--- src/rtl/key_event_fifo_pkg.sv ---
// rtl/key_event_fifo_pkg.sv - shared key-code and FIFO sizing definitions for the key event path
package key_event_fifo_pkg;

  localparam int KEY_W_DEF    = 4;
  localparam int NUM_KEYS_DEF = 9;
  localparam int DEPTH_DEF    = 4;
  localparam int DROP_W_DEF   = 8;

  // Pointer width carries one extra wrap bit so full and empty are distinguishable.
  function automatic int ptr_w(input int depth);
    return $clog2(depth) + 1;
  endfunction

  function automatic logic key_in_range(input int unsigned code, input int unsigned num_keys);
    return code < num_keys;
  endfunction

endpackage

--- src/rtl/key_event_fifo_sync_fifo.sv ---
// rtl/key_event_fifo_sync_fifo.sv - flop-based first-word-fall-through FIFO with wrap-bit pointers
module sync_fifo
  import key_event_fifo_pkg::*;
#(
  parameter int DEPTH = DEPTH_DEF,
  parameter int W     = KEY_W_DEF,
  localparam int PW   = ptr_w(DEPTH)
) (
  input  logic          clk,
  input  logic          reset,
  input  logic          push,
  input  logic [W-1:0]  wdata,
  input  logic          pop,
  output logic [W-1:0]  rdata,
  output logic          full,
  output logic          empty,
  output logic [PW-1:0] count
);

  localparam int AW = PW - 1;

  logic [PW-1:0] wr_ptr;
  logic [PW-1:0] rd_ptr;
  logic [W-1:0]  mem [DEPTH];

  always_ff @(posedge clk or negedge reset) begin
    if (!reset) begin
      wr_ptr <= '0;
      rd_ptr <= '0;
      for (int i = 0; i < DEPTH; i++) mem[i] <= '0;
    end else begin
      if (push) begin
        mem[wr_ptr[AW-1:0]] <= wdata;
        wr_ptr              <= wr_ptr + PW'(1);
      end
      if (pop) rd_ptr <= rd_ptr + PW'(1);
    end
  end

  assign empty = (wr_ptr == rd_ptr);
  assign full  = (wr_ptr[AW] != rd_ptr[AW]) && (wr_ptr[AW-1:0] == rd_ptr[AW-1:0]);
  assign count = wr_ptr - rd_ptr;
  assign rdata = empty ? '0 : mem[rd_ptr[AW-1:0]];

endmodule

--- src/rtl/key_event_fifo.sv ---
// rtl/key_event_fifo.sv - synchronises keypad level outputs into press events and queues them
module key_event_fifo
  import key_event_fifo_pkg::*;
#(
  parameter int DEPTH    = DEPTH_DEF,
  parameter int KEY_W    = KEY_W_DEF,
  parameter int NUM_KEYS = NUM_KEYS_DEF,
  parameter int DROP_W   = DROP_W_DEF
) (
  input  logic                     clk,
  input  logic                     reset,
  input  logic                     valid_key,
  input  logic [KEY_W-1:0]         key,
  output logic                     evt_valid,
  output logic [KEY_W-1:0]         evt_key,
  input  logic                     evt_ready,
  output logic [$clog2(DEPTH):0]   occupancy,
  output logic                     overflow,
  output logic [DROP_W-1:0]        drop_cnt
);

  logic             v_s1, v_s2, v_s3;
  logic [KEY_W-1:0] k_s1, k_s2;
  logic [1:0]       fill;
  logic             armed;
  logic             rise, in_range, req, pop, push, full, empty, lost, bad;

  // fill marks when v_s2 holds a real post-reset sample; armed needs a real low first,
  // so a press held across reset release never becomes an event.
  always_ff @(posedge clk or negedge reset) begin
    if (!reset) begin
      v_s1  <= 1'b0;
      v_s2  <= 1'b0;
      v_s3  <= 1'b0;
      k_s1  <= '0;
      k_s2  <= '0;
      fill  <= '0;
      armed <= 1'b0;
    end else begin
      v_s1 <= valid_key;
      v_s2 <= v_s1;
      v_s3 <= v_s2;
      k_s1 <= key;
      k_s2 <= k_s1;
      fill <= {fill[0], 1'b1};
      if (fill[1] && !v_s2) armed <= 1'b1;
    end
  end

  assign rise     = v_s2 & ~v_s3 & armed;
  assign in_range = key_in_range(32'(k_s2), NUM_KEYS);
  assign req      = rise & in_range;
  assign bad      = rise & ~in_range;
  assign pop      = evt_valid & evt_ready;
  assign push     = req & (~full | pop);
  assign lost     = req & full & ~pop;

  sync_fifo #(
    .DEPTH (DEPTH),
    .W     (KEY_W)
  ) u_fifo (
    .clk   (clk),
    .reset (reset),
    .push  (push),
    .wdata (k_s2),
    .pop   (pop),
    .rdata (evt_key),
    .full  (full),
    .empty (empty),
    .count (occupancy)
  );

  assign evt_valid = ~empty;

  always_ff @(posedge clk or negedge reset) begin
    if (!reset) begin
      overflow <= 1'b0;
      drop_cnt <= '0;
    end else begin
      if (lost) overflow <= 1'b1;
      if ((lost || bad) && drop_cnt != '1) drop_cnt <= drop_cnt + DROP_W'(1);
    end
  end

endmodule

--- config.mk ---
export PLATFORM = ihp-sg13g2
export DESIGN_NAME = key_event_fifo
export DESIGN_NICKNAME = d
export VERILOG_FILES = /design/src/rtl/key_event_fifo_pkg.sv /design/src/rtl/key_event_fifo_sync_fifo.sv /design/src/rtl/key_event_fifo.sv
export SDC_FILE = /design/constraint.sdc
export NUM_CORES = 1
export LEC_CHECK = 0
export ABC_AREA = 1
export BUFFER_PORTS_ARGS = -buffer_cell sg13g2_buf_4
export CAP_MARGIN = 20
export CELL_PAD_IN_SITES_DETAIL_PLACEMENT = 1
export CELL_PAD_IN_SITES_GLOBAL_PLACEMENT = 1
export CORE_UTILIZATION = 30
export DETAILED_ROUTE_END_ITERATION = 10
export GPL_TIMING_DRIVEN = 1
export MAX_ROUTING_LAYER = Metal4
export PLACE_DENSITY = 0.57
export REMOVE_ABC_BUFFERS = 1
export SLEW_MARGIN = 20
export SYNTH_ARGS = -nofsm -noshare
export SYNTH_HDL_FRONTEND = slang
export SYNTH_SLANG_ARGS = --single-unit
--- constraint.sdc ---
create_clock -name clk -period 2.3 [get_ports clk]
set_input_delay 0 -clock clk [delete_from_list [all_inputs] [get_ports clk]]
set_output_delay 0 -clock clk [all_outputs]
set_load 0.005 [all_outputs]
==> impl_metrics.toml, run 1 <==
[yosys]
syn_area_per_cell_sq_um = 16.78
yosysSeqAreaShare_pct = 59.71
yosysUniqueCellTypes = 22
yosys_warnings = 1
synth_seq_cells = 45
synthCells = 220
synth_area_sq_um = 3692

[timing]
fin_setup_tns_ns = 0
hold_ws_ns = 0.03531
fmax_mhz = 654.3
max-slew-margin-rel_pct = 85.56
rsz0062_at_grt = "no"
hold_viol_final = 0
drv_fanout = 0
period_share_pct = 66.45
worst-slew-pin-transition_ns = 0.3620
finalCriticalPeriod_ns = 1.528
slew_violations = 0
skew_ns = 0.005563
setup_viol = 0

[pwr]
peakVddDrop_uv = 6504
power_switching_uw = 639.5
netSwitchingFraction_pct = 25.41
power_density_nw_per_um2 = 583.6
comb_power_share_pct = 28.5
power.leakage_nw = 459.1
power.internal_mw = 1.877
p_seq_share_pct = 58.7
p_clk_share_pct = 12.7

[floorplanning]
dieHeight_microns = 145.9
rows = 28
start_util_pct = 31.60
core_sq_um = 11680
die_w_microns = 145.9
num_io_pins = 25
die_area_sq_um = 21300
nWellTaps = 0

[global_routing]
antenna_found_initial = 0
grtUsageTotal_pct = 6.275
first_global_vias = 1807
grt_pass1_wl_microns = 10670
grt-ovfl-total = 0
grt_max_degree = 9

[worst_setup_path]
critPathBufInv = 1
critical_path_arrival_ns = 1.65
crit_top_cell = "nand2_1"
path_delay_family = "simple AND/OR/NAND/NOR gates"
critPathKind = "reg2reg"
required_ns = 2.42
crit_chain = "xor2_1 -> nor2_1 -> nand2_1 -> nand2_1 -> nor2b_1 -> buf_1 -> nand2_1 -> nand2_1 -> nand2_1"
crit_slowest_cell = "dfrbpq_1"
slowest_delay_ns = 0.28
cp-end-kind = "flop"
start_kind = "flop"
critical_path.max_fanout = 7

[clock_tree]
clockBufferDepth = 2
cts_tree = "built"
ctsHoldBuffers = 6
clk_pin_slew_worst_paths_ns = 0.05
cts_root_buf = "buf_4"
cts_setup_buffers = 0
cts-resized-gates = 0
clkSinkCount = 45
cts_max_level = 3
worstSkewPairLatency_ns = 0.23
cts_buffers = 9

[detailed_routing]
first_pass_iters = 4
wl_metal4_microns = 33
viasPerCell = 5.738
finalWirelength_microns = 6366
vias = 1532
routedWlPerCell_microns = 23.84
drt_iter0_drc = 50
wl_metal2_microns = 3266
drc = 0
ant_nets = 0
wl_metal3_microns = 3066

[layout]
nFillCells = 821
drive_above_1_share_pct = 13.11
antenna_cells = 0
final_net_count = 274
area_growth_pct = 16.81

[place]
gp_congestion = 0.5613
place_hpwl_microns = 4881
io_buffers = 24

[outcome]
status = "completed"

[run]
drv_cap = 0

[worst_hold_path]
worst_hold_path_type = "in2reg"
==> state kept, by name, indices dropped and copies added, names as in the netlist <==
name	cells
armed	1
u_fifo.wr_ptr	3
v_s1	1
k_s1	4
u_fifo.rd_ptr	3
u_fifo.mem	16
v_s2	1
fill	2
drop_cnt	8
overflow	1
k_s2	4
v_s3	1
==> path summary, 6_finish.rpt <==
path / startpoint / endpoint / slack [ns] / cells past startpoint
setup / recovery: u_fifo.rd_ptr[0] / u_fifo.mem[9] / 0.77 / 9
hold / removal: evt_ready / u_fifo.rd_ptr[0] / 0.04 / 4
setup reg to reg: u_fifo.rd_ptr[0] / u_fifo.mem[9] / 0.77 / 9
hold reg to reg: k_s1[1] / k_s2[1] / 0.19 / 0
max in group asynchronous: reset / u_fifo.mem[6] / 1.41 / 4
min in group asynchronous: reset / drop_cnt[3] / 0.33 / 2
==> stage by stage <==
stage	cell area, sq um	cells	power (mW)	setup WS, ns	utilization, %
after global routing	4313	267	2.699	0.5489	36.91
after CTS	4313	267	2.564	0.7277	36.91
final	4313	267	2.517	0.7717	36.91
after global placement	4068	249	2.228	0.7765	34.81
after floorplan	3654	216	1.838	0.9228	-
after detailed placement	4068	249	2.231	0.7462	34.81
==> worst min-delay path: stages <==
cell,delay [ns]
buf_4,0.06
inv_1,0.04
nor2_1,0.07
xnor2_1,0.06
==> cell usage after synthesis (all sizes together) <==
cell / count / area share, %
a221oi: 4 / 1.6
a21oi: 8 / 2.0
dfrbpq: 45 / 60
buf: 4 / 1.0
nor2: 15 / 2.9
nand2b: 1 / 0.25
a21o: 2 / 0.69
inv: 18 / 2.7
nand3b: 1 / 0.34
nor3: 5 / 1.4
nand3: 18 / 4.4
nor2b: 6 / 1.5
nand2: 71 / 14
xnor2: 10 / 3.9
xor2: 4 / 1.6
o21ai: 6 / 1.5
nand4: 1 / 0.29
tiehi: 1 / 0.20
==> kinds of logic after synthesis <==
family / count (synthesis) / share of synthesized area [%]
AO/OA/AOI/OAI: 20 / 5.700
XOR/XNOR: 14 / 5.504
AND/OR/NAND/NOR: 118 / 25.21
flip-flops: 45 / 59.71
other: 1 / 0.1966
buffers and inverters: 22 / 3.686
==> power by group through the flow <==
stage	clock network (mW)	registers, mW	logic (mW)
2_1_floorplan	0	1.46	0.373
3_3_place_gp	0	1.50	0.731
3_5_place_dp	0	1.50	0.734
4_1_cts	0.336	1.48	0.745
5_1_grt	0.361	1.51	0.829
6_report	0.321	1.48	0.718
==> layer usage <==
layer   track usage, %  part of all wire (%)  up-vias
Metal5               -                     0        -
Metal4               0                  0.52        0
Metal3           8.009                    48        7
Metal2           10.26                    51      690
Metal1               -                     -      835
==> final cells by class <==
cell class | instances | area [sq um] | share of cell area (%)
sequential | 45 | 2205 | 51.11
multi-input combinational | 152 | 1344 | 31.17
timing repair buffer | 39 | 511.7 | 11.86
clock buffer | 9 | 130.6 | 3.029
inverter | 18 | 97.98 | 2.272
clock inverter | 3 | 16.33 | 0.3786
tie | 1 | 7.258 | 0.1683
==> cell usage in the layout (no fill, tap or decap), drive strengths merged <==
master,count
nand4,1
xnor2,10
buf,42
xor2,4
dfrbpq,45
nor2b,6
a21oi,8
nand3b,1
tiehi,1
nand2,71
a221oi,4
o21ai,6
nand3,18
nand2b,1
nor3,5
a21o,2
nor2,15
inv,21
dlygate4sd3,6
(Power assumes the default switching activity.)
==> run 2, diff against run 1 <==
==> constraint.sdc (replaced) <==
create_clock -name clk -period 1.5 [get_ports clk]
set_input_delay 0 -clock clk [delete_from_list [all_inputs] [get_ports clk]]
set_output_delay 0 -clock clk [all_outputs]
set_load 0.005 [all_outputs]
==> impl_metrics.toml, run 2 (synthesis gave the netlist of run 1 again) <==
[outcome]
status = "completed"

[clock_tree]
cts_tree = "built"
clk_pin_slew_worst_paths_ns = 0.05
cts_max_level = 3
cts_root_buf = "buf_4"
clkSinkCount = 45
clockBufferDepth = 2
cts_buffers = 9
worstSkewPairLatency_ns = 0.23
cts_setup_buffers = 0

[detailed_routing]
first_pass_iters = 4
routedWlPerCell_microns = 23.25
drt_iter0_drc = 60
drc = 0
viasPerCell = 5.644
vias = 1552
ant_nets = 0
finalWirelength_microns = 6394

[place]
place_area_sq_um = 4128
place_hpwl_microns = 4965
gp_congestion = 0.5736
io_buffers = 24

[layout]
drive_above_1_share_pct = 13.82
mostFrequentLayoutCells = "nand2_1, dfrbpq_1, buf_4"
final_common_cell = "nand2_1"
largest_register_ffs = 16
area_growth_pct = 18.72
fin_area_sq_um = 4384
antenna_cells = 0
final_net_count = 282
top_regs = "u_fifo.mem x16, drop_cnt x8"
top_register = "u_fifo.mem"

[run]
drv_cap = 0

[floorplanning]
nWellTaps = 0
rows = 28
num_io_pins = 25
dieHeight_microns = 145.9
start_util_pct = 31.60
die_w_microns = 145.9
die_area_sq_um = 21300
core_sq_um = 11680

[timing]
hold_viol_final = 0
rsz0062_at_grt = "no"
period_share_pct = 88.77
setup_viol = 0
fmax_mhz = 751.0
finalCriticalPeriod_ns = 1.332
worst-slew-pin-transition_ns = 0.2420
skew_ns = 0.005883
max-slew-margin-rel_pct = 90.35
fin_setup_tns_ns = 0
slew_violations = 0
drv_fanout = 0

[global_routing]
grt-ovfl-total = 0
grtUsageTotal_pct = 6.301
grt_pass1_wl_microns = 10680
grt_max_degree = 9
antenna_found_initial = 0
first_global_vias = 1782

[worst_setup_path]
critical_path_arrival_ns = 1.45
start_kind = "flop"
cp-end-kind = "flop"
required_ns = 1.62
critPathKind = "reg2reg"
critical_path.max_fanout = 8

[pwr]
peakVddDrop_uv = 15970
power.leakage_nw = 454.7
power_density_nw_per_um2 = 885.4

[worst_hold_path]
worst_hold_path_type = "in2reg"
run 2: path summary, 6_finish.rpt:
check	start	to	slack [ns]	cells after the start
max	u_fifo.wr_ptr[0]	u_fifo.mem[5]	0.17	9
min	evt_ready	u_fifo.rd_ptr[0]	0.03	4
max reg2reg	u_fifo.wr_ptr[0]	u_fifo.mem[5]	0.17	9
min reg2reg	k_s1[0]	k_s2[0]	0.19	0
max in group asynchronous	reset	u_fifo.mem[2]	0.71	4
min in group asynchronous	reset	armed	0.34	2
run 2: cell type report:
type / instances / area [sq um]
Tie cell: 1 / 7.258
Multi-Input combinational cell: 152 / 1355
Fill cell: 825 / 7301
Clock inverter: 3 / 16.33
Sequential cell: 45 / 2205
Clock buffer: 9 / 130.6
Inverter: 18 / 97.98
Timing Repair Buffer: 47 / 571.5
run 2: per-stage QoR:
step | setup slack [ns] | utilization (%) | instances | total power [mW] | hold slack [ns]
6_report | 0.1684 | 37.52 | 275 | 3.881 | 0.02747
5_1_grt | 0.006754 | 37.52 | 275 | 4.159 | 0.02523
4_1_cts | 0.1069 | 37.42 | 275 | 3.943 | 0.01040
3_5_place_dp | 0.1273 | 35.33 | 257 | 3.435 | 0.09194
3_3_place_gp | 0.1076 | 35.33 | 257 | 3.436 | 0.09157
2_1_floorplan | 0.1228 | - | 216 | 2.818 | 0.03223
run 2: worst max-delay path, cell delays in order, from the launching register on:
cell	delay, ns
dfrbpq_1	0.29
xor2_1	0.18
nor2_1	0.08
nand2_1	0.07
nand2_1	0.09
buf_1	0.12
nor2_1	0.12
nand2_1	0.16
nand2_1	0.07
nand2_1	0.04
run 2: power by group:
part	internal [mW]	switching, mW
clock	0.227	0.265
sequential	2.07	0.187
combinational	0.598	0.539
total	2.89	0.990
run 2: routing by layer:
metal	track usage [%]	up-vias	wire [microns]
Metal5	-	-	0
Metal3	7.894	4	3039
Metal2	10.50	694	3336
Metal4	0	0	18
Metal1	-	854	-
run 2: timing repair:
action,in CTS,in global routing
hold endpoints to repair,8,0
resized for setup,0,2
setup endpoints to repair,0,12
hold buffers,6,0
